The PDK used here is IHP SG13G2 with a modified .lib file: the timing, capacitance and power values were changed, while the .lef, .gds and wire RC files are unchanged. All results below are for the modified .lib, and differ from what the original PDK gives.

**config.mk**
```make
export PLATFORM = ihp-sg13g2
export DESIGN_NAME = frame_extreme_flat
export DESIGN_NICKNAME = d
export VERILOG_FILES = /design/src/rtl/frame_extreme_pkg.sv /design/src/rtl/frame_extreme_if.sv /design/src/rtl/frame_extreme_cmp_ext.sv /design/src/rtl/frame_extreme.sv /design/src/flat_wrapper.sv
export SDC_FILE = /design/constraint.sdc
export NUM_CORES = 1
export LEC_CHECK = 0
export ABC_AREA = 1
export ABC_CLOCK_PERIOD_IN_PS = 1240
export BUFFER_PORTS_ARGS = -buffer_cell sg13g2_buf_2
export CELL_PAD_IN_SITES_DETAIL_PLACEMENT = 0
export CELL_PAD_IN_SITES_GLOBAL_PLACEMENT = 2
export CORE_UTILIZATION = 30
export CTS_BUF_LIST = sg13g2_buf_16
export DETAILED_ROUTE_END_ITERATION = 6
export LIB_FILES = /design/modified/sg13g2_stdcell_typ_1p20V_25C.lib
export PLACE_DENSITY_LB_ADDON = 0.1
export SLEW_MARGIN = 25
export SYNTH_ARGS = -nofsm -noshare
export SYNTH_HDL_FRONTEND = slang
export SYNTH_SLANG_ARGS = --single-unit
```
**constraint.sdc**
```tcl
create_clock -name clk -period 1.24 [get_ports clk]
set_clock_uncertainty 0.1 [all_clocks]
set_input_delay 0.186 -clock clk [delete_from_list [all_inputs] [get_ports clk]]
set_output_delay 0.186 -clock clk [all_outputs]
set_load 0.01 [all_outputs]
```
**src/rtl/frame_extreme_pkg.sv**
```systemverilog
// Shared types and constants for the streaming extremum tracker.
package frame_extreme_pkg;

    // Frame tracker control states.
    typedef enum logic [1:0] {
        IDLE  = 2'd0,
        ACCUM = 2'd1,
        HOLD  = 2'd2
    } state_t;

    // Selects which extremum a frame tracks.
    localparam logic MODE_MAX = 1'b0;
    localparam logic MODE_MIN = 1'b1;

endpackage : frame_extreme_pkg

```
**src/rtl/frame_extreme_if.sv**
```systemverilog
// Sample-in / result-out stream bundle for frame_extreme.
interface frame_extreme_if #(
    parameter int unsigned WIDTH     = 8,
    parameter int unsigned FRAME_LEN = 8
);
    localparam int unsigned IDXW = $clog2(FRAME_LEN);
    localparam int unsigned CNTW = $clog2(FRAME_LEN + 1);

    logic             mode;
    logic             in_valid;
    logic             in_ready;
    logic [WIDTH-1:0] in_data;
    logic             in_last;
    logic             out_valid;
    logic             out_ready;
    logic [WIDTH-1:0] out_value;
    logic [IDXW-1:0]  out_index;
    logic [CNTW-1:0]  out_count;

    // Tracker side: consumes samples, produces results.
    modport slave (
        input  mode, in_valid, in_data, in_last, out_ready,
        output in_ready, out_valid, out_value, out_index, out_count
    );

    // Source/consumer side.
    modport master (
        output mode, in_valid, in_data, in_last, out_ready,
        input  in_ready, out_valid, out_value, out_index, out_count
    );

endinterface : frame_extreme_if

```
**src/rtl/frame_extreme_cmp_ext.sv**
```systemverilog
// Combinational "a strictly beats b" comparator for max or min tracking.
module cmp_ext
    import frame_extreme_pkg::*;
#(
    parameter int unsigned WIDTH  = 8,
    parameter bit          SIGNED = 1'b1
) (
    input  logic [WIDTH-1:0] a,
    input  logic [WIDTH-1:0] b,
    input  logic             mode,
    output logic             win
);

    logic [WIDTH-1:0] a_key;
    logic [WIDTH-1:0] b_key;

    // Inverting the sign bit maps two's-complement order onto unsigned order,
    // so one magnitude compare serves both SIGNED settings.
    always_comb begin
        a_key = {a[WIDTH-1] ^ SIGNED, a[WIDTH-2:0]};
        b_key = {b[WIDTH-1] ^ SIGNED, b[WIDTH-2:0]};
        if (mode == MODE_MIN) begin
            win = (a_key < b_key);
        end else begin
            win = (a_key > b_key);
        end
    end

endmodule : cmp_ext

```
**src/rtl/frame_extreme.sv**
```systemverilog
// Streaming extremum tracker: running max/min, first-occurrence index and
// sample count per frame, with valid/ready on both sides.
module frame_extreme
    import frame_extreme_pkg::*;
#(
    parameter int unsigned WIDTH     = 8,
    parameter int unsigned FRAME_LEN = 8,
    parameter bit          SIGNED    = 1'b1
) (
    input  logic           clk,
    input  logic           rst,
    frame_extreme_if.slave bus
);

    localparam int unsigned IDXW = $clog2(FRAME_LEN);
    localparam int unsigned CNTW = $clog2(FRAME_LEN + 1);
    localparam logic [CNTW-1:0] LEN_C = CNTW'(FRAME_LEN);
    localparam logic [CNTW-1:0] ONE_C = CNTW'(1);

    state_t           state_q;
    logic             mode_q;
    logic [WIDTH-1:0] best_q;
    logic [IDXW-1:0]  best_idx_q;
    logic [CNTW-1:0]  cnt_q;
    logic             in_ready_q;
    logic             out_valid_q;
    logic [WIDTH-1:0] out_value_q;
    logic [IDXW-1:0]  out_index_q;
    logic [CNTW-1:0]  out_count_q;

    logic             accept;
    logic             win;
    logic [CNTW-1:0]  cnt_d;
    logic [WIDTH-1:0] best_d;
    logic [IDXW-1:0]  best_idx_d;
    logic             term_d;

    cmp_ext #(
        .WIDTH  (WIDTH),
        .SIGNED (SIGNED)
    ) u_cmp (
        .a    (bus.in_data),
        .b    (best_q),
        .mode (mode_q),
        .win  (win)
    );

    // Next best/count for an accepted non-first sample; ties keep the incumbent.
    always_comb begin
        accept     = bus.in_valid && in_ready_q;
        cnt_d      = cnt_q + ONE_C;
        best_d     = win ? bus.in_data : best_q;
        best_idx_d = win ? cnt_q[IDXW-1:0] : best_idx_q;
        term_d     = bus.in_last || (cnt_d == LEN_C);
    end

    // Frame FSM with registered handshake and result outputs.
    always_ff @(posedge clk or posedge rst) begin
        if (rst) begin
            state_q     <= IDLE;
            mode_q      <= MODE_MAX;
            best_q      <= '0;
            best_idx_q  <= '0;
            cnt_q       <= '0;
            in_ready_q  <= 1'b1;
            out_valid_q <= 1'b0;
            out_value_q <= '0;
            out_index_q <= '0;
            out_count_q <= '0;
        end else begin
            unique case (state_q)
                IDLE: begin
                    if (accept) begin
                        best_q     <= bus.in_data;
                        best_idx_q <= '0;
                        cnt_q      <= ONE_C;
                        mode_q     <= bus.mode;
                        if (bus.in_last) begin
                            out_value_q <= bus.in_data;
                            out_index_q <= '0;
                            out_count_q <= ONE_C;
                            out_valid_q <= 1'b1;
                            in_ready_q  <= 1'b0;
                            state_q     <= HOLD;
                        end else begin
                            state_q <= ACCUM;
                        end
                    end
                end
                ACCUM: begin
                    if (accept) begin
                        best_q     <= best_d;
                        best_idx_q <= best_idx_d;
                        cnt_q      <= cnt_d;
                        if (term_d) begin
                            out_value_q <= best_d;
                            out_index_q <= best_idx_d;
                            out_count_q <= cnt_d;
                            out_valid_q <= 1'b1;
                            in_ready_q  <= 1'b0;
                            state_q     <= HOLD;
                        end
                    end
                end
                HOLD: begin
                    if (bus.out_ready) begin
                        out_valid_q <= 1'b0;
                        in_ready_q  <= 1'b1;
                        state_q     <= IDLE;
                    end
                end
                default: begin
                    out_valid_q <= 1'b0;
                    in_ready_q  <= 1'b1;
                    state_q     <= IDLE;
                end
            endcase
        end
    end

    assign bus.in_ready  = in_ready_q;
    assign bus.out_valid = out_valid_q;
    assign bus.out_value = out_value_q;
    assign bus.out_index = out_index_q;
    assign bus.out_count = out_count_q;

endmodule : frame_extreme
```
**src/flat_wrapper.sv**
```systemverilog
// flat-port wrapper written by rule: the top's interface ports become plain ports
module frame_extreme_flat import frame_extreme_pkg::*;
#(
    parameter int unsigned WIDTH     = 8,
    parameter int unsigned FRAME_LEN = 8,
    parameter bit          SIGNED    = 1'b1
)
  (clk, rst, bus_mode, bus_in_valid, bus_in_data, bus_in_last, bus_out_ready, bus_in_ready, bus_out_valid, bus_out_value, bus_out_index, bus_out_count);
  frame_extreme_if #(.WIDTH(WIDTH), .FRAME_LEN(FRAME_LEN)) bus_i ();
  input  logic clk;
  input  logic rst;
  input wire logic [$bits(bus_i.mode)-1:0] bus_mode;
  input wire logic [$bits(bus_i.in_valid)-1:0] bus_in_valid;
  input wire logic [$bits(bus_i.in_data)-1:0] bus_in_data;
  input wire logic [$bits(bus_i.in_last)-1:0] bus_in_last;
  input wire logic [$bits(bus_i.out_ready)-1:0] bus_out_ready;
  output wire logic [$bits(bus_i.in_ready)-1:0] bus_in_ready;
  output wire logic [$bits(bus_i.out_valid)-1:0] bus_out_valid;
  output wire logic [$bits(bus_i.out_value)-1:0] bus_out_value;
  output wire logic [$bits(bus_i.out_index)-1:0] bus_out_index;
  output wire logic [$bits(bus_i.out_count)-1:0] bus_out_count;
  assign bus_i.mode = bus_mode;
  assign bus_i.in_valid = bus_in_valid;
  assign bus_i.in_data = bus_in_data;
  assign bus_i.in_last = bus_in_last;
  assign bus_i.out_ready = bus_out_ready;
  assign bus_in_ready = bus_i.in_ready;
  assign bus_out_valid = bus_i.out_valid;
  assign bus_out_value = bus_i.out_value;
  assign bus_out_index = bus_i.out_index;
  assign bus_out_count = bus_i.out_count;
  frame_extreme #(.WIDTH(WIDTH), .FRAME_LEN(FRAME_LEN), .SIGNED(SIGNED)) u_core (.clk(clk), .rst(rst), .bus(bus_i));
endmodule
```
**ihp-sg13g2_excerpts/config.mk**
```make
# Excerpt of ihp-sg13g2/config.mk
# The design's config.mk overrides what is set with ?=.
export DONT_USE_CELLS += \
sg13g2_lgcp_1 \
sg13g2_sighold \
sg13g2_slgcp_1 \
sg13g2_dfrbp_2
export MIN_ROUTING_LAYER    ?= Metal2
export MAX_ROUTING_LAYER    ?= Metal5
```
**ihp-sg13g2_excerpts/tech.lef**
```lef
# Excerpt of ihp-sg13g2/lef/sg13g2_tech.lef
LAYER Metal1
  TYPE ROUTING ;
  DIRECTION HORIZONTAL ;
  PITCH 0.42 ;
  WIDTH 0.16 ;
END Metal1
LAYER Metal2
  TYPE ROUTING ;
  DIRECTION VERTICAL ;
  PITCH 0.48 ;
  WIDTH 0.20 ;
END Metal2
LAYER Metal3
  TYPE ROUTING ;
  DIRECTION HORIZONTAL ;
  PITCH 0.42 ;
  WIDTH 0.20 ;
END Metal3
LAYER Metal4
  TYPE ROUTING ;
  DIRECTION VERTICAL ;
  PITCH 0.48 ;
  WIDTH 0.20 ;
END Metal4
LAYER Metal5
  TYPE ROUTING ;
  DIRECTION HORIZONTAL ;
  PITCH 0.42 ;
  WIDTH 0.20 ;
END Metal5
# Excerpt of ihp-sg13g2/lef/sg13g2_stdcell.lef
SITE CoreSite
  CLASS CORE ;
  SIZE 0.48 BY 3.78 ;
END CoreSite
```
**ihp-sg13g2_excerpts/setRC.tcl**
```tcl
# Excerpt of ihp-sg13g2/setRC.tcl
# kohm/um and pF/um, for estimates until the routed wires are extracted.
set_layer_rc -layer Metal2 -resistance 2.53519E-03 -capacitance 1.69121E-04
set_layer_rc -layer Metal3 -resistance 1.54329E-03 -capacitance 1.82832E-04
set_layer_rc -layer Metal4 -resistance 6.31424E-04 -capacitance 1.66454E-04
set_layer_rc -layer Metal5 -resistance 6.84051E-04 -capacitance 8.57431E-05
set_wire_rc -signal -resistance 2.07259E-03 -capacitance 1.73072E-04
set_wire_rc -clock -resistance 2.48603E-03 -capacitance 1.44812E-04
```
**ihp-sg13g2_excerpts/modified/cells.lib**
```liberty
/* Modified .lib (not the original IHP SG13G2 values) */
/* Excerpt of the modified library that the flow read. Cells: for some kinds of gate, the type with
   the most total area after synthesis of run 1. It also covers part of the worst setup path after
   layout of run 1. Some of that path's arcs have their delay table, with only the index points near
   the path's slews and loads. Further tables are examples, with their first few index points only.
   Other cells, attributes and tables are omitted. */
/* /design/modified/sg13g2_stdcell_typ_1p20V_25C.lib (modified) */
library (sg13g2_stdcell_typ_1p20V_25C) {
  delay_model : table_lookup;
  capacitive_load_unit (1,pf);
  leakage_power_unit : "1pW";
  time_unit : "1ns";
  voltage_unit : "1V";
  input_threshold_pct_fall : 50;
  input_threshold_pct_rise : 50;
  nom_voltage : 1.2;
  output_threshold_pct_fall : 50;
  output_threshold_pct_rise : 50;
  slew_lower_threshold_pct_fall : 20;
  slew_lower_threshold_pct_rise : 20;
  slew_upper_threshold_pct_fall : 80;
  slew_upper_threshold_pct_rise : 80;
  power_lut_template (POWER_7x7ds1) {
    variable_1 : input_transition_time;
    variable_2 : total_output_net_capacitance;
  }
  lu_table_template (TIMING_DELAY_7x7ds1) {
    variable_1 : input_net_transition;
    variable_2 : total_output_net_capacitance;
  }
  power_lut_template (passive_POWER_7x1ds1) {
    variable_1 : input_transition_time;
  }
  cell (sg13g2_a21oi_1) {
    area : 9.072;
    cell_leakage_power : 138.517;
    pin (Y) {
      direction : "output";
      function : "!((A1*A2)+B1)";
      max_capacitance : 0.3;
      timing () {
        related_pin : "A1";
        timing_sense : negative_unate;
        timing_type : combinational;
        cell_rise (TIMING_DELAY_7x7ds1) {
          index_1 ("0.0186, 0.0966, 0.174");
          index_2 ("0.001, 0.0234");
          values ( \
            "0.0483175, 0.184064", \
            "0.0748272, 0.217497", \
            "0.0893387, 0.245606" \
          );
        }
      }
    }
    pin (A1) {
      direction : "input";
      capacitance : 0.00334545;
      rise_capacitance : 0.00331437;
      fall_capacitance : 0.00337653;
    }
    pin (A2) {
      direction : "input";
      capacitance : 0.00338493;
      rise_capacitance : 0.00343636;
      fall_capacitance : 0.00333351;
    }
    pin (B1) {
      direction : "input";
      capacitance : 0.0031949;
      rise_capacitance : 0.00327317;
      fall_capacitance : 0.00311665;
    }
  }
  cell (sg13g2_buf_2) {
    area : 9.072;
    pin (X) {
      direction : "output";
      function : "A";
      max_capacitance : 0.6;
      timing () {
        related_pin : "A";
        timing_sense : positive_unate;
        timing_type : combinational;
        cell_rise (TIMING_DELAY_7x7ds1) {
          index_1 ("0.0186, 0.0966, 0.174");
          index_2 ("0.001, 0.0468, 0.078");
          values ( \
            "0.0706461, 0.159015, 0.214158", \
            "0.117821, 0.207551, 0.262634", \
            "0.148344, 0.239941, 0.295108" \
          );
        }
      }
    }
    pin (A) {
      direction : "input";
      capacitance : 0.00337885;
      rise_capacitance : 0.00343527;
      fall_capacitance : 0.00332242;
    }
  }
  cell (sg13g2_buf_8) {
    area : 23.5872;
    cell_leakage_power : 1226.06;
    pin (X) {
      direction : "output";
      function : "A";
      max_capacitance : 2.4;
    }
    pin (A) {
      direction : "input";
      capacitance : 0.0110499;
      rise_capacitance : 0.0112344;
      fall_capacitance : 0.0108653;
    }
  }
  cell (sg13g2_dfrbpq_1) {
    area : 48.9888;
    cell_leakage_power : 704.512;
    pin (Q) {
      direction : "output";
      function : "IQ";
      max_capacitance : 0.3;
    }
    pin (CLK) {
      direction : "input";
      capacitance : 0.00249271;
      rise_capacitance : 0.00267242;
      fall_capacitance : 0.00228306;
      internal_power () {
        rise_power (passive_POWER_7x1ds1) {
          index_1 ("0.0186, 0.0966, 0.174");
          values ( \
            "0.00927931, 0.00895482, 0.008977" \
          );
        }
      }
    }
    pin (D) {
      direction : "input";
      capacitance : 0.00127766;
      rise_capacitance : 0.00126858;
      fall_capacitance : 0.00128675;
    }
    pin (RESET_B) {
      direction : "input";
      capacitance : 0.00457799;
      rise_capacitance : 0.00458693;
      fall_capacitance : 0.00457054;
    }
    ff (IQ,IQN) {
      clear : "RESET_B'";
      clocked_on : "CLK";
      next_state : "D";
    }
  }
  cell (sg13g2_dfrbpq_2) {
    area : 50.8032;
    pin (Q) {
      direction : "output";
      function : "IQ";
      max_capacitance : 0.6;
      timing () {
        related_pin : "CLK";
        timing_sense : non_unate;
        timing_type : rising_edge;
        cell_fall (TIMING_DELAY_7x7ds1) {
          index_1 ("0.0186, 0.0966");
          index_2 ("0.001, 0.0468");
          values ( \
            "0.216835, 0.29792", \
            "0.265685, 0.346676" \
          );
        }
      }
    }
    pin (CLK) {
      direction : "input";
      capacitance : 0.00250115;
      rise_capacitance : 0.00268116;
      fall_capacitance : 0.00229114;
    }
    pin (D) {
      direction : "input";
      capacitance : 0.00128095;
      rise_capacitance : 0.001272;
      fall_capacitance : 0.00128992;
    }
    pin (RESET_B) {
      direction : "input";
      capacitance : 0.00461765;
      rise_capacitance : 0.00462697;
      fall_capacitance : 0.00460988;
    }
    ff (IQ,IQN) {
      clear : "RESET_B'";
      clocked_on : "CLK";
      next_state : "D";
    }
  }
  cell (sg13g2_inv_1) {
    area : 5.4432;
    cell_leakage_power : 100.805;
    pin (Y) {
      direction : "output";
      function : "!(A)";
      max_capacitance : 0.3;
    }
    pin (A) {
      direction : "input";
      capacitance : 0.00352696;
      rise_capacitance : 0.00359062;
      fall_capacitance : 0.00346332;
    }
  }
  cell (sg13g2_inv_2) {
    area : 7.2576;
    pin (Y) {
      direction : "output";
      function : "!(A)";
      max_capacitance : 0.6;
      timing () {
        related_pin : "A";
        timing_sense : negative_unate;
        timing_type : combinational;
        cell_rise (TIMING_DELAY_7x7ds1) {
          index_1 ("0.0186, 0.0966, 0.174");
          index_2 ("0.001, 0.0468");
          values ( \
            "0.0168089, 0.079244", \
            "0.0316437, 0.119113", \
            "0.0388469, 0.150499" \
          );
        }
      }
    }
    pin (A) {
      direction : "input";
      capacitance : 0.0069801;
      rise_capacitance : 0.00710497;
      fall_capacitance : 0.00685522;
    }
  }
  cell (sg13g2_mux2_1) {
    area : 18.144;
    cell_leakage_power : 214.315;
    pin (X) {
      direction : "output";
      function : "(!S*A0)+(S*A1)";
      max_capacitance : 0.3;
      timing () {
        related_pin : "A0";
        timing_sense : positive_unate;
        timing_type : combinational;
        cell_rise (TIMING_DELAY_7x7ds1) {
          index_1 ("0.0186, 0.0966");
          index_2 ("0.001, 0.0234, 0.039");
          values ( \
            "0.0660981, 0.125182, 0.16232", \
            "0.0958103, 0.155173, 0.192392" \
          );
        }
      }
    }
    pin (A0) {
      direction : "input";
      capacitance : 0.00322544;
      rise_capacitance : 0.00327469;
      fall_capacitance : 0.00317617;
    }
    pin (A1) {
      direction : "input";
      capacitance : 0.00334615;
      rise_capacitance : 0.0033952;
      fall_capacitance : 0.00329709;
    }
    pin (S) {
      direction : "input";
      capacitance : 0.00585836;
      rise_capacitance : 0.00591204;
      fall_capacitance : 0.00580467;
    }
  }
  cell (sg13g2_nand2_1) {
    area : 7.2576;
    cell_leakage_power : 119.431;
    pin (Y) {
      direction : "output";
      function : "!(A*B)";
      max_capacitance : 0.3;
      internal_power () {
        related_pin : "B";
        rise_power (POWER_7x7ds1) {
          index_1 ("0.0186, 0.0966");
          index_2 ("0.001, 0.0234");
          values ( \
            "0.0017647, 0.00189817", \
            "0.00162669, 0.00177502" \
          );
        }
      }
    }
    pin (A) {
      direction : "input";
      capacitance : 0.00291479;
      rise_capacitance : 0.00295692;
      fall_capacitance : 0.00287266;
    }
    pin (B) {
      direction : "input";
      capacitance : 0.0030079;
      rise_capacitance : 0.00312699;
      fall_capacitance : 0.0028888;
    }
  }
  cell (sg13g2_nand2_2) {
    area : 10.8864;
    pin (Y) {
      direction : "output";
      function : "!(A*B)";
      max_capacitance : 0.6;
      timing () {
        related_pin : "A";
        timing_sense : negative_unate;
        timing_type : combinational;
        cell_fall (TIMING_DELAY_7x7ds1) {
          index_1 ("0.0186, 0.0966");
          index_2 ("0.001, 0.0468");
          values ( \
            "0.0227624, 0.105359", \
            "0.0399046, 0.139306" \
          );
        }
      }
    }
    pin (A) {
      direction : "input";
      capacitance : 0.00564754;
      rise_capacitance : 0.00574106;
      fall_capacitance : 0.00555402;
    }
    pin (B) {
      direction : "input";
      capacitance : 0.00577026;
      rise_capacitance : 0.00601183;
      fall_capacitance : 0.00552869;
    }
  }
  cell (sg13g2_nor2_1) {
    area : 7.2576;
    cell_leakage_power : 117.751;
    pin (Y) {
      direction : "output";
      function : "!(A+B)";
      max_capacitance : 0.3;
      timing () {
        related_pin : "B";
        timing_sense : negative_unate;
        timing_type : combinational;
        cell_fall (TIMING_DELAY_7x7ds1) {
          index_1 ("0.0186, 0.0966");
          index_2 ("0.001, 0.0234");
          values ( \
            "0.0160153, 0.0538306", \
            "0.0315334, 0.0874401" \
          );
        }
      }
      internal_power () {
        related_pin : "B";
        rise_power (POWER_7x7ds1) {
          index_1 ("0.0186, 0.0966");
          index_2 ("0.001, 0.0234");
          values ( \
            "0.00176056, 0.00208986", \
            "0.00169482, 0.00189022" \
          );
        }
      }
    }
    pin (A) {
      direction : "input";
      capacitance : 0.00304068;
      rise_capacitance : 0.00301218;
      fall_capacitance : 0.00306918;
    }
    pin (B) {
      direction : "input";
      capacitance : 0.00291906;
      rise_capacitance : 0.00299277;
      fall_capacitance : 0.00284534;
    }
  }
  cell (sg13g2_nor2b_1) {
    area : 9.072;
    pin (Y) {
      direction : "output";
      function : "!(A+!B_N)";
      max_capacitance : 0.3;
      timing () {
        related_pin : "A";
        timing_sense : negative_unate;
        timing_type : combinational;
        cell_fall (TIMING_DELAY_7x7ds1) {
          index_1 ("0.0186, 0.0966");
          index_2 ("0.001, 0.0234");
          values ( \
            "0.0159614, 0.0538101", \
            "0.0314478, 0.0874452" \
          );
        }
      }
    }
    pin (A) {
      direction : "input";
      capacitance : 0.00292348;
      rise_capacitance : 0.00299738;
      fall_capacitance : 0.00284958;
    }
    pin (B_N) {
      direction : "input";
      capacitance : 0.00226593;
      rise_capacitance : 0.00229613;
      fall_capacitance : 0.00223574;
    }
  }
  cell (sg13g2_nor3_2) {
    area : 16.3296;
    pin (Y) {
      direction : "output";
      function : "!(A+B+C)";
      max_capacitance : 0.6;
      timing () {
        related_pin : "C";
        timing_sense : negative_unate;
        timing_type : combinational;
        cell_fall (TIMING_DELAY_7x7ds1) {
          index_1 ("0.0186, 0.0966");
          index_2 ("0.001, 0.0468, 0.078");
          values ( \
            "0.0159985, 0.0547783, 0.0800168", \
            "0.0316751, 0.0886665, 0.115983" \
          );
        }
      }
    }
    pin (A) {
      direction : "input";
      capacitance : 0.00575969;
      rise_capacitance : 0.00569391;
      fall_capacitance : 0.00582547;
    }
    pin (B) {
      direction : "input";
      capacitance : 0.0057518;
      rise_capacitance : 0.00575015;
      fall_capacitance : 0.00575344;
    }
    pin (C) {
      direction : "input";
      capacitance : 0.00557185;
      rise_capacitance : 0.00574315;
      fall_capacitance : 0.00540054;
    }
  }
  cell (sg13g2_o21ai_1) {
    area : 9.072;
    cell_leakage_power : 214.022;
    pin (Y) {
      direction : "output";
      function : "!((A1+A2)*B1)";
      max_capacitance : 0.3;
      timing () {
        related_pin : "A1";
        timing_sense : negative_unate;
        timing_type : combinational;
        cell_rise (TIMING_DELAY_7x7ds1) {
          index_1 ("0.0186, 0.0966, 0.174");
          index_2 ("0.001, 0.0234, 0.039");
          values ( \
            "0.0735256, 0.24599, 0.364082", \
            "0.104883, 0.281635, 0.400039", \
            "0.125272, 0.312142, 0.430979" \
          );
        }
      }
    }
    pin (A1) {
      direction : "input";
      capacitance : 0.00357384;
      rise_capacitance : 0.00367203;
      fall_capacitance : 0.00347566;
    }
    pin (A2) {
      direction : "input";
      capacitance : 0.00354104;
      rise_capacitance : 0.00373919;
      fall_capacitance : 0.00334288;
    }
    pin (B1) {
      direction : "input";
      capacitance : 0.00340221;
      rise_capacitance : 0.0034976;
      fall_capacitance : 0.00330682;
    }
  }
}
```
(results with the modified .lib)
## The excerpt's cells in the synthesized netlist of run 1

Instances and area:

| cell | count | area of all instances (µm²) |
|---|---|---|
| dfrbpq_1 | 35 | 1,714.6 |
| nor2_1 | 45 | 326.6 |
| nor2b_1 | 32 | 290.3 |
| nand2_1 | 33 | 239.5 |
| inv_1 | 28 | 152.4 |
| mux2_1 | 4 | 72.6 |
| a21oi_1 | 6 | 54.4 |
| buf_8 | 2 | 47.2 |
| o21ai_1 | 4 | 36.3 |
| inv_2 | 3 | 21.8 |
| nand2_2 | 2 | 21.8 |
| nor3_2 | 1 | 16.3 |
| other types (8) | 60 | 560.6 |
| total | 255 | 3,554.4 |

## Slew, load and delay along the final worst setup path of run 1

Loads are pin plus wire capacitance. Wire resistance can move a delay away from a plain table lookup.

| launch | value |
|---|---|
| path type | flip-flop to flip-flop |
| launch clock arrival | 0.2314 ns |

Arc by arc:

| cell | pins | transitions | input wire delay (ns) | input slew (ns) | load capacitance (pF) | cell delay (ns) | arrival at the output (ns) |
|---|---|---|---|---|---|---|---|
| dfrbpq_2 | CLK to Q | rise to fall | 0.0000 | 0.0305 | 0.0180 | 0.2542 | 0.4855 |
| inv_2 | A to Y | fall to rise | 0.0003 | 0.0523 | 0.0100 | 0.0376 | 0.5234 |
| nor2_2 | B to Y | rise to fall | 0.0000 | 0.0306 | 0.0117 | 0.0273 | 0.5507 |
| nor2_2 | A to Y | fall to rise | 0.0001 | 0.0231 | 0.0075 | 0.0439 | 0.5947 |
| nand2_2 | A to Y | rise to fall | 0.0001 | 0.0348 | 0.0123 | 0.0474 | 0.6422 |
| nor2_2 | B to Y | fall to rise | 0.0001 | 0.0403 | 0.0118 | 0.0521 | 0.6944 |
| nor2b_2 | B_N to Y | rise to rise | 0.0001 | 0.0489 | 0.0216 | 0.1125 | 0.8070 |
| nor3_2 | C to Y | rise to fall | 0.0002 | 0.0755 | 0.0107 | 0.0384 | 0.8456 |
| nor3_2 | B to Y | fall to rise | 0.0001 | 0.0318 | 0.0169 | 0.1024 | 0.9481 |
| buf_2 | A to X | rise to rise | 0.0001 | 0.1001 | 0.0213 | 0.1588 | 1.1070 |
| nor2_1 | B to Y | rise to fall | 0.0002 | 0.0694 | 0.0159 | 0.0588 | 1.1661 |
| nor3_1 | B to Y | fall to rise | 0.0002 | 0.0474 | 0.0045 | 0.0816 | 1.2479 |
| nor2b_1 | A to Y | rise to fall | 0.0000 | 0.0714 | 0.0021 | 0.0290 | 1.2770 |

| end of the path | value |
|---|---|
| data arrival time | 1.2770 ns |
| required time | 1.2272 ns |
| slack | -0.0497 ns |

(results with the modified .lib)
==> results of run 1 <==
==> kinds of logic after synthesis <==
group           Yosys count
buf+inv                  39
mux                       4
compound gates           11
flops                    35
simple gates            166
==> worst max-delay path by stage <==
stage                                  startpoint                                  end  slack, ps  cells after the start
floorplan           u_core.state_q[1]$_DFFE_PP0P_  u_core.bus.out_value[0]$_DFFE_PP0P_         10                     10
global placement                   bus_in_data[7]         u_core.best_q[3]$_DFFE_PP0P_       -150                     14
detailed placement                 bus_in_data[7]  u_core.bus.out_value[3]$_DFFE_PP0P_       -140                     13
CTS                  u_core.best_q[7]$_DFFE_PP0P_  u_core.bus.out_value[2]$_DFFE_PP0P_        -50                     13
global route         u_core.best_q[7]$_DFFE_PP0P_         u_core.best_q[0]$_DFFE_PP0P_       -160                     12
finish               u_core.best_q[7]$_DFFE_PP0P_         u_core.best_q[0]$_DFFE_PP0P_        -50                     12
==> layout by cell type (no fill, tap or decap), drive strengths merged <==
| cell | instances |
|---|---|
| nor3 | 34 |
| nand3 | 5 |
| o21ai | 4 |
| buf | 102 |
| mux2 | 4 |
| nor2b | 32 |
| nor2 | 50 |
| a21o | 1 |
| a21oi | 6 |
| nand2b | 10 |
| inv | 40 |
| dfrbpq | 35 |
| nand2 | 35 |
==> metal layers <==
| metal | vias to the layer above | global-route usage | wire length, um |
|---|---|---|---|
| Metal1 | 1032 | - | - |
| Metal3 | 8 | 0.0884 | 3350 |
| Metal2 | 792 | 0.130 | 4080 |
| Metal5 | - | 0 | 0 |
| Metal4 | 0 | 0.000905 | 81 |
==> critical path, cell delays in order (launching register included) <==
cell	delay, ps
dfrbpq_2	250
inv_2	40
nor2_2	30
nor2_2	40
nand2_2	50
nor2_2	50
nor2b_2	110
nor3_2	40
nor3_2	100
buf_2	160
nor2_1	60
nor3_1	80
nor2b_1	30
==> power by group through the flow <==
| stage | clock, W | sequential (W) | combinational [W] |
|---|---|---|---|
| after floorplan | 0 | 0.00208 | 0.00118 |
| after global placement | 0 | 0.00206 | 0.00200 |
| after detailed placement | 0 | 0.00206 | 0.00199 |
| after CTS | 0.00152 | 0.00207 | 0.00226 |
| after global routing | 0.00157 | 0.00212 | 0.00270 |
| final | 0.00150 | 0.00207 | 0.00240 |
==> repair_timing <==
action,in CTS,in global routing
resized for setup,45,30
pin swaps,12,4
setup endpoints to repair,25,34
setup buffers,10,3
hold buffers,0,0
==> registers in the layout, indices dropped and copies added, names as in the netlist, 2 cells and up <==
signal,cells
u_core.cnt_q,4
u_core.bus.out_value,8
u_core.bus.out_count,4
u_core.best_q,8
u_core.bus.out_index,3
u_core.state_q,2
u_core.best_idx_q,3
==> through the flow <==
stage,worst slack [ps],utilization,hold WS (ps),total power [W],std cells
2_1_floorplan,10.9,-,197,0.00326,255
3_3_place_gp,-147,0.368,226,0.00406,330
3_5_place_dp,-139,0.368,232,0.00405,330
4_1_cts,-51.0,0.432,40.9,0.00585,356
5_1_grt,-157,0.445,57.5,0.00639,358
6_report,-49.7,0.445,57.9,0.00597,358
==> area by class of cell <==
type	count	area (um^2)
sequential	35	1730
clock buffer	9	408
multi-input combinational	181	1850
inverter	33	203
fill	742	6370
timing repair buffer	93	884
clock inverter	7	38.1
==> flow_metrics.env, run 1 <==
export IMPL_status="complete, but fails checks"
export IMPL_violations="setup timing"
export IMPL_p_sw_frac=0.330
export IMPL_hold_path_cell_count=3
export IMPL_std_cell_rows=28
export IMPL_fin_area_mm2=0.00511
export IMPL_cts_buffer_depth=2
export IMPL_synth_comb_area_leader="simple AND/OR/NAND/NOR gates"
export IMPL_p_comb_frac=0.402
export IMPL_synth_common_cells="nor2_1, dfrbpq_1, nand2_1, nor3_1, nor2b_1"
export IMPL_root_buffer="buf_16"
export IMPL_power_switching_w=0.00197
export IMPL_synthMuxAreaShare=0.0204
export IMPL_synthCells=255
export IMPL_internal_power_w=0.00400
export IMPL_cts_buffers=9
export IMPL_rsz0062_at_grt="yes"
export IMPL_hold_end="u_core.mode_q$_DFFE_PP0P_"
export IMPL_die_area_mm2=0.0207
export IMPL_die_width_um=144
export IMPL_drc_errors=0
export IMPL_drive_above_1_share=0.380
export IMPL_period_needed_ps=1290
export IMPL_ys_types=20
export IMPL_synth_area_top_cells="dfrbpq_1, nor2_1, nor3_1"
export IMPL_arrival_ps=1280
export IMPL_critPathRequiredTime_ps=1230
export IMPL_fmax_mhz=775
export IMPL_area_growth_syn_to_layout_pct=43.8
export IMPL_regToRegEndpoint="u_core.best_q[0]$_DFFE_PP0P_"
export IMPL_tightest_slew_ps=262
export IMPL_yosys_area_top_type="dfrbpq_1"
export IMPL_dp_hpwl_mm=5.46
export IMPL_clock_sinks=35
export IMPL_maxCapViolCount=0
export IMPL_grt_pass1_wl_mm=12.0
export IMPL_hp_start="bus_mode"
export IMPL_gp_congestion=0.466
export IMPL_synth_seq_area_share=0.482
export IMPL_synth_ff_type="dfrbpq_1"
export IMPL_grt_pass1_vias=2020
export IMPL_synth_warnings=1
export IMPL_drv_fanout=0
export IMPL_placed_area_mm2=0.00422
export IMPL_drt_wl_total_mm=7.52
export IMPL_start_kind="register"
export IMPL_r2r_start="u_core.best_q[7]$_DFFE_PP0P_"
export IMPL_synth_top_area_frac=0.482
export IMPL_fp_dieH_um=144
export IMPL_grt_max_degree=9
export IMPL_antenna_found_initial=0
export IMPL_timing_worst_setup_path_type="reg -> reg"
export IMPL_cp_max_fo=3
export IMPL_track_usage=0.0536
export IMPL_nNetsFinal=367
export IMPL_cp_end_kind="register"
export IMPL_grt_overflow=0
export IMPL_ctsHtreeMaxLevel=3
export IMPL_synth_xor_area_frac=0
export IMPL_start_util=0.310
export IMPL_syn_area_per_cell_um2=13.9
export IMPL_synth_simple_area_share=0.389
export IMPL_yosysMostFrequentCell="nor2_1"
export IMPL_syn_nets=269
export IMPL_cts_tree="built"
export IMPL_pwr_share_seq=0.347
export IMPL_fp_coreArea_mm2=0.0115
export IMPL_cellLeakagePower_nw=489
export IMPL_r2r_cells=12
export IMPL_num_vias=1832
export IMPL_via_per_inst=5.12
export IMPL_clkTransAtPathRegs_ps=30
export IMPL_setup_ws_ps=-49.7
export IMPL_ys_ff_latch=35
export IMPL_slew_headroom=0.896
export IMPL_slew_violations=0
export IMPL_io_buffers=30
export IMPL_synth_area_mm2=0.00355
export IMPL_ant_nets=0
export IMPL_ioPinCount=31
export IMPL_setup_viol=20
export IMPL_clk_latency_ps=230
export IMPL_vdd_ir_drop_max_mv=15.6
export IMPL_hold_violations=0
export IMPL_drt_pass1_iter_count=4
export IMPL_routedWlPerCell_um=21.0
export IMPL_synth_compound_area_share=0.0291
export IMPL_pwr_share_clk=0.250
export IMPL_r2r_slack_ps=-50
export IMPL_cellPowerDensity_mw_per_mm2=1170
export IMPL_tns_ps=-380
export IMPL_tapCellCount=0
export IMPL_drtIter0Drc=87
export IMPL_diodes=0
export IMPL_holdCritPathClass="in -> reg"
export IMPL_period_share=1.04
Power figures use the tool's default switching activity.
==> run 2, diff against run 1 <==
--- a/config.mk
+++ b/config.mk
@@ -8,9 +8,10 @@
 export ABC_AREA = 1
 export ABC_CLOCK_PERIOD_IN_PS = 1240
 export BUFFER_PORTS_ARGS = -buffer_cell sg13g2_buf_2
+export CAP_MARGIN = 20
 export CELL_PAD_IN_SITES_DETAIL_PLACEMENT = 0
 export CELL_PAD_IN_SITES_GLOBAL_PLACEMENT = 2
-export CORE_UTILIZATION = 30
+export CORE_UTILIZATION = 33
 export CTS_BUF_LIST = sg13g2_buf_16
 export DETAILED_ROUTE_END_ITERATION = 6
 export LIB_FILES = /design/modified/sg13g2_stdcell_typ_1p20V_25C.lib
@@ -18,4 +19,5 @@
 export SLEW_MARGIN = 25
 export SYNTH_ARGS = -nofsm -noshare
 export SYNTH_HDL_FRONTEND = slang
+export SYNTH_HIERARCHICAL = 1
 export SYNTH_SLANG_ARGS = --single-unit
(results with the modified .lib)
==> run 2 against run 1 <==
  * The run still ends with setup timing unresolved
  * Design area is 6.8% lower
  * Combinational power is 12% lower
  * Non-clock buffer count down 19
  * Clock power about the same
  * Count of clock-buffer cells in the layout unchanged
  * Synthesized cell count is 4.7% lower
  * Cell count is 8.4% lower
  * Fmax shrank 3.7%
  * Critical path type unchanged
==> flow_metrics.env, run 2 <==
export IMPL_status="complete, but fails checks"
export IMPL_violations="setup timing"
export IMPL_ant_nets=0
export IMPL_synthCells=243
export IMPL_grt_pass1_wl_mm=10.8
export IMPL_nNetsFinal=339
export IMPL_die_area_mm2=0.0192
export IMPL_ys_ff_latch=35
export IMPL_synth_area_top_cells="dfrbpq_1, nor2_1, mux2_1"
export IMPL_slew_headroom=0.890
export IMPL_cts_buffers=9
export IMPL_final_cell_mix="nor2_1, buf_1, nor2_2"
export IMPL_synth_seq_area_share=0.484
export IMPL_die_width_um=139
export IMPL_finalNonFillerCells=328
export IMPL_cts_tree="built"
export IMPL_hp_start="bus_mode"
export IMPL_routedWlPerCell_um=20.0
export IMPL_cp_max_fo=4
export IMPL_r2r_slack_ps=-100
export IMPL_root_buffer="buf_16"
export IMPL_fin_total_pwr_w=0.00576
export IMPL_post_place_ws_ps=-190
export IMPL_fp_coreArea_mm2=0.0105
export IMPL_fillers=680
export IMPL_holdCritPathClass="in -> reg"
export IMPL_fp_dieH_um=139
export IMPL_period_share=1.08
export IMPL_cp_end_kind="register"
export IMPL_syn_nets=257
export IMPL_clock_sinks=35
export IMPL_synth_warnings=5
export IMPL_area_growth_syn_to_layout_pct=34.5
export IMPL_ioPinCount=31
export IMPL_yosysMostFrequentCell="nor2_1"
export IMPL_tapCellCount=0
export IMPL_arrival_ps=1320
export IMPL_vdd_ir_drop_max_mv=10.3
export IMPL_drt_wl_total_mm=6.57
export IMPL_drc_errors=0
export IMPL_cellLeakagePower_nw=440
export IMPL_regToRegEndpoint="u_core/best_q[4]$_DFFE_PP0P_"
export IMPL_slew_violations=0
export IMPL_drv_fanout=0
export IMPL_setup_viol=20
export IMPL_std_cell_rows=27
export IMPL_gp_congestion=0.457
export IMPL_hold_path_cell_count=2
export IMPL_grt_max_degree=9
export IMPL_tightest_slew_ps=277
export IMPL_cts_buffer_depth=2
export IMPL_synth_top_area_frac=0.484
export IMPL_antenna_found_initial=0
export IMPL_placed_area_mm2=0.00410
export IMPL_r2r_cells=15
export IMPL_io_buffers=30
export IMPL_num_vias=1658
export IMPL_clkTransAtPathRegs_ps=30
export IMPL_grt_pass1_vias=1852
export IMPL_cellPowerDensity_mw_per_mm2=1210
export IMPL_drt_pass1_iter_count=4
export IMPL_layout_commonest_cell="nor2_1"
export IMPL_hold_end="u_core/mode_q$_DFFE_PP0P_"
export IMPL_fmax_mhz=746
export IMPL_maxCapViolCount=0
export IMPL_final_util=0.452
export IMPL_track_usage=0.0493
export IMPL_syn_area_per_cell_um2=14.6
export IMPL_synth_common_cells="nor2_1, dfrbpq_1, nand2_1, mux2_1, nand2_2"
export IMPL_placed_cells=309
export IMPL_fin_area_mm2=0.00476
export IMPL_drive_above_1_share=0.396
export IMPL_ctsHtreeMaxLevel=3
export IMPL_r2r_start="u_core/best_q[7]$_DFFE_PP0P_"
export IMPL_start_util=0.336
export IMPL_grt_overflow=0
export IMPL_period_needed_ps=1340
export IMPL_clk_latency_ps=220
export IMPL_diodes=0
export IMPL_setup_ws_ps=-99.6
export IMPL_synth_area_mm2=0.00354
export IMPL_timing_worst_setup_path_type="reg -> reg"
export IMPL_rsz0062_at_grt="yes"
export IMPL_yosys_area_top_type="dfrbpq_1"
export IMPL_critPathRequiredTime_ps=1220
export IMPL_start_kind="register"
export IMPL_synth_ff_type="dfrbpq_1"
export IMPL_via_per_inst=5.05
export IMPL_drtIter0Drc=53
export IMPL_ys_types=20
export IMPL_hold_violations=0
export IMPL_dp_hpwl_mm=5.06
## run 2: changes by cell type after synthesis, sizes merged
cell,before,now
inv,33,19
nor2,50,110
nand3,5,1
nand3b,0,1
a21oi,6,2
nor2b,32,13
nand2,35,33
o21ai,4,0
a21o,1,0
nor3,34,9
buf,6,3
nand2b,10,4
mux2,4,13
## run 2: per-layer routing
metal / part of all wire / global-route usage / vias to the layer above / wire length, um
Metal1: - / - / 941 / -
Metal2: 0.57 / 0.128 / 709 / 3750
Metal3: 0.43 / 0.0758 / 8 / 2800
Metal4: 0.0035 / 0 / 0 / 23
Metal5: 0 / 0 / - / 0
## run 2: repair_timing
| item | in CTS | in global routing |
|---|---|---|
| hold buffers | 0 | 0 |
| setup endpoints to repair | 22 | 26 |
| pin swaps | 7 | 5 |
| setup buffers | 3 | 2 |
| gates resized for setup | 31 | 19 |
## run 2: kinds of logic (layout without fill, tap and decap cells)
group | after synthesis | count (layout) | synth area share
flip-flops | 35 | 35 | 0.484
AND/OR/NAND/NOR | 171 | 171 | 0.393
AO/OA/AOI/OAI | 2 | 2 | 0.00512
buffers and inverters | 22 | 107 | 0.0507
multiplexers | 13 | 13 | 0.0666
## run 2: power breakdown
part | internal [W] | switching [W]
Combinational | 0.000933 | 0.00119
Sequential | 0.00195 | 0.000227
Clock | 0.00102 | 0.000441
## run 2: worst max-delay path: stages (launching register included)
cell	delay, ps
dfrbpq_2	240
inv_2	40
nor2_2	20
nor2_2	50
nand2_2	40
nor3_2	70
nor2b_2	100
nor2b_2	30
nor2b_2	40
nor2_2	40
inv_2	40
nand2_2	80
buf_8	140
nor2_2	40
nor2_2	30
mux2_1	90
## run 2: layout make-up
| class | instances | area [um^2] | area share |
|---|---|---|---|
| Clock inverter | 5 | 27.2 | 0.00571 |
| Multi-Input combinational cell | 186 | 1800 | 0.377 |
| Inverter | 19 | 134 | 0.0282 |
| Clock buffer | 9 | 408 | 0.0857 |
| Sequential cell | 35 | 1730 | 0.363 |
| Timing Repair Buffer | 74 | 668 | 0.140 |
## run 2: worst max-delay path by stage
| stage | start | cells past startpoint | endpoint | slack, ps |
|---|---|---|---|---|
| 2_1_floorplan | u_core/best_q[3]$_DFFE_PP0P_ | 14 | u_core/best_q[3]$_DFFE_PP0P_ | 20 |
| 3_3_place_gp | bus_in_data[5] | 14 | u_core/best_q[4]$_DFFE_PP0P_ | -180 |
| 3_5_place_dp | bus_in_data[5] | 15 | u_core/best_q[4]$_DFFE_PP0P_ | -190 |
| 4_1_cts | u_core/best_q[5]$_DFFE_PP0P_ | 14 | u_core/best_q[6]$_DFFE_PP0P_ | -100 |
| 5_1_grt | u_core/best_q[7]$_DFFE_PP0P_ | 15 | u_core/best_q[2]$_DFFE_PP0P_ | -210 |
| 6_report | u_core/best_q[7]$_DFFE_PP0P_ | 15 | u_core/best_q[4]$_DFFE_PP0P_ | -100 |
## run 2: metrics by stage
| step | TNS (ps) | hold WS [ps] |
|---|---|---|
| after CTS | -1610 | 58.7 |
| after global routing | -3620 | 58.2 |
| after detailed placement | -3390 | 230 |
| after floorplan | 0 | 214 |
| after global placement | -3300 | 228 |
| final | -1240 | 72.0 |
==> run 3, diff against run 2 <==
--- a/config.mk
+++ b/config.mk
@@ -5,13 +5,13 @@
 export SDC_FILE = /design/constraint.sdc
 export NUM_CORES = 1
 export LEC_CHECK = 0
-export ABC_AREA = 1
+export ABC_AREA = 0
 export ABC_CLOCK_PERIOD_IN_PS = 1240
 export BUFFER_PORTS_ARGS = -buffer_cell sg13g2_buf_2
-export CAP_MARGIN = 20
 export CELL_PAD_IN_SITES_DETAIL_PLACEMENT = 0
 export CELL_PAD_IN_SITES_GLOBAL_PLACEMENT = 2
-export CORE_UTILIZATION = 33
+export CORE_ASPECT_RATIO = 0.8
+export CORE_UTILIZATION = 35
 export CTS_BUF_LIST = sg13g2_buf_16
 export DETAILED_ROUTE_END_ITERATION = 6
 export LIB_FILES = /design/modified/sg13g2_stdcell_typ_1p20V_25C.lib
(results with the modified .lib)
==> run 3 against run 2 <==
  * Wire length down 5.2%
  * Non-clock buffer count up 5
  * Core utilization up 4.0 points
  * Worst setup slack worse by 220 ps
  * Synthesized cell count down 26%
  * Hold slack worse by 0.91 ps
  * Fmax down 14%
  * Sequential power down 6%
  * Clock power about the same
  * Sequential cell count unchanged
  * The flow still finishes with violations (setup timing)
==> flow_metrics.env, run 3 <==
export IMPL_ys_ff_latch=35
export IMPL_status="complete, but fails checks"
export IMPL_via_per_inst=5.59
export IMPL_gp_congestion=0.482
export IMPL_fmax_mhz=640
export IMPL_clkTransAtPathRegs_ps=30
export IMPL_yosysMostFrequentCell="dfrbpq_1"
export IMPL_cellPowerDensity_mw_per_mm2=1090
export IMPL_drtIter0Drc=51
export IMPL_timing_worst_setup_path_type="reg -> reg"
export IMPL_grt_max_degree=9
export IMPL_setup_viol=22
export IMPL_tightest_slew_ps=275
export IMPL_metal2_length_mm=3.16
export IMPL_ctsHoldBuffers=0
export IMPL_tapCellCount=0
export IMPL_r2r_slack_ps=-320
export IMPL_synth_area_top_cells="dfrbpq_1, mux2_1, o21ai_1"
export IMPL_synth_area_mm2=0.00335
export IMPL_cellLeakagePower_nw=361
export IMPL_r2r_cells=9
export IMPL_synth_common_cells="dfrbpq_1, mux2_1, inv_1, nor2_1, o21ai_1"
export IMPL_drc_errors=0
export IMPL_die_area_mm2=0.0177
export IMPL_slew_violations=0
export IMPL_fp_dieH_um=123
export IMPL_start_kind="register"
export IMPL_grt_pass1_wl_mm=10.3
export IMPL_wl_metal3_mm=3.02
export IMPL_hold_violations=0
export IMPL_grt_pass1_vias=1688
export IMPL_ys_types=29
export IMPL_drt_wl_total_mm=6.22
export IMPL_nNetsFinal=279
export IMPL_arrival_ps=1540
export IMPL_clock_sinks=35
export IMPL_drt_pass1_iter_count=4
export IMPL_period_share=1.26
export IMPL_synth_ff_type="dfrbpq_1"
export IMPL_cts_tree="built"
export IMPL_hold_path_cell_count=2
export IMPL_placed_area_mm2=0.00396
export IMPL_fp_coreArea_mm2=0.00906
export IMPL_fin_area_mm2=0.00446
export IMPL_period_needed_ps=1560
export IMPL_maxCapViolCount=0
export IMPL_synth_seq_area_share=0.511
export IMPL_yosys_area_top_type="dfrbpq_1"
export IMPL_grt_overflow=0
export IMPL_cts_buffer_depth=2
export IMPL_std_cell_rows=22
export IMPL_ant_nets=0
export IMPL_drive_above_1_share=0.278
export IMPL_hp_start="bus_mode"
export IMPL_final_cell_mix="buf_1, buf_2, dfrbpq_1"
export IMPL_synth_top_area_frac=0.511
export IMPL_vdd_ir_drop_max_mv=7.79
export IMPL_holdCritPathClass="in -> reg"
export IMPL_root_buffer="buf_16"
export IMPL_dp_hpwl_mm=4.80
export IMPL_io_buffers=30
export IMPL_multiInputGateArea_mm2=0.00152
export IMPL_tns_ps=-6360
export IMPL_ctsHtreeMaxLevel=3
export IMPL_num_vias=1510
export IMPL_syn_area_per_cell_um2=18.7
export IMPL_area_growth_syn_to_layout_pct=33.0
export IMPL_syn_nets=193
export IMPL_r2r_start="u_core/best_q[2]$_DFFE_PP0P_"
export IMPL_cp_end_kind="register"
export IMPL_cts_buffers=9
export IMPL_drv_fanout=0
export IMPL_clk_latency_ps=230
export IMPL_diodes=0
export IMPL_die_width_um=144
export IMPL_hold_end="u_core/mode_q$_DFFE_PP0P_"
export IMPL_regToRegEndpoint="u_core/bus.out_value[3]$_DFFE_PP0P_"
export IMPL_cp_max_fo=8
export IMPL_synthCells=179
export IMPL_critPathLaunch="u_core/best_q[2]$_DFFE_PP0P_"
export IMPL_rsz0062_at_grt="yes"
export IMPL_violations="setup timing"
export IMPL_synth_warnings=5
export IMPL_register_area_mm2=0.00173
export IMPL_critPathRequiredTime_ps=1220
export IMPL_routedWlPerCell_um=23.0
export IMPL_ioPinCount=31
export IMPL_antenna_found_initial=0
export IMPL_layout_commonest_cell="buf_1"
export IMPL_slew_headroom=0.890
export IMPL_route_metal4_wl_um=49
export IMPL_fillers=540
export IMPL_start_util=0.370
export IMPL_track_usage=0.0515
export IMPL_setup_ws_ps=-322
## run 3: per-layer routing
layer / share of wire / global-route usage
Metal4: 0.0079 / 0
Metal5: 0 / 0
Metal2: 0.51 / 0.116
Metal3: 0.48 / 0.0921
## run 3: cells by family after synthesis
group,after synthesis,share of synthesized area
multiplexers,27,0.146
buffers and inverters,17,0.0481
XOR/XNOR,7,0.0303
AO/OA/AOI/OAI,32,0.101
AND/OR/NAND/NOR,61,0.164
flip-flops,35,0.511
## run 3: worst max-delay path by stage
stage	endpoint	slack, ps	cells after the start
2_1_floorplan	u_core/bus.out_value[1]$_DFFE_PP0P_	-220	8
3_3_place_gp	u_core/bus.out_value[0]$_DFFE_PP0P_	-390	10
3_5_place_dp	u_core/bus.out_value[4]$_DFFE_PP0P_	-400	10
4_1_cts	u_core/bus.out_value[1]$_DFFE_PP0P_	-340	7
5_1_grt	u_core/bus.out_value[3]$_DFFE_PP0P_	-430	9
6_report	u_core/bus.out_value[3]$_DFFE_PP0P_	-320	9
## run 3: per-stage QoR
step | setup slack (ps) | utilization | total power (W) | std cells | hold WS, ps
2_1_floorplan | -222 | - | 0.00280 | 179 | 213
3_3_place_gp | -387 | 0.437 | 0.00334 | 250 | 232
3_5_place_dp | -398 | 0.437 | 0.00336 | 250 | 234
4_1_cts | -337 | 0.489 | 0.00491 | 269 | 62.0
5_1_grt | -433 | 0.493 | 0.00516 | 270 | 62.0
6_report | -322 | 0.493 | 0.00487 | 270 | 71.1
## run 3: final cells by class
class,count,share of cell area
Multi-Input combinational cell,127,0.339
Clock buffer,9,0.0915
Sequential cell,35,0.387
Timing Repair Buffer,79,0.157
Inverter,13,0.0159
Clock inverter,7,0.00854
## run 3: power breakdown
group / total (W) / internal, W / switching [W]
logic: 0.00135 / 0.000649 / 0.000701
clock network: 0.00149 / 0.00103 / 0.000457
registers: 0.00204 / 0.00184 / 0.000199
total: 0.00487 / 0.00351 / 0.00136
## run 3: critical path, stage by stage, from the launching register on
cell and delay, ps:
dfrbpq_2 240, nand2b_1 70, nand2b_2 40, a221oi_1 140, nor3_1 60, o21ai_1 120
mux2_2 200, nor2_2 170, mux2_1 180, mux2_1 90
## run 3: what timing repair did
action	CTS	global route
pin swaps	7	7
endpoints found under the hold margin	0	0
setup buffers	3	1
endpoints found under the setup margin	22	25
gates resized for setup	3	7
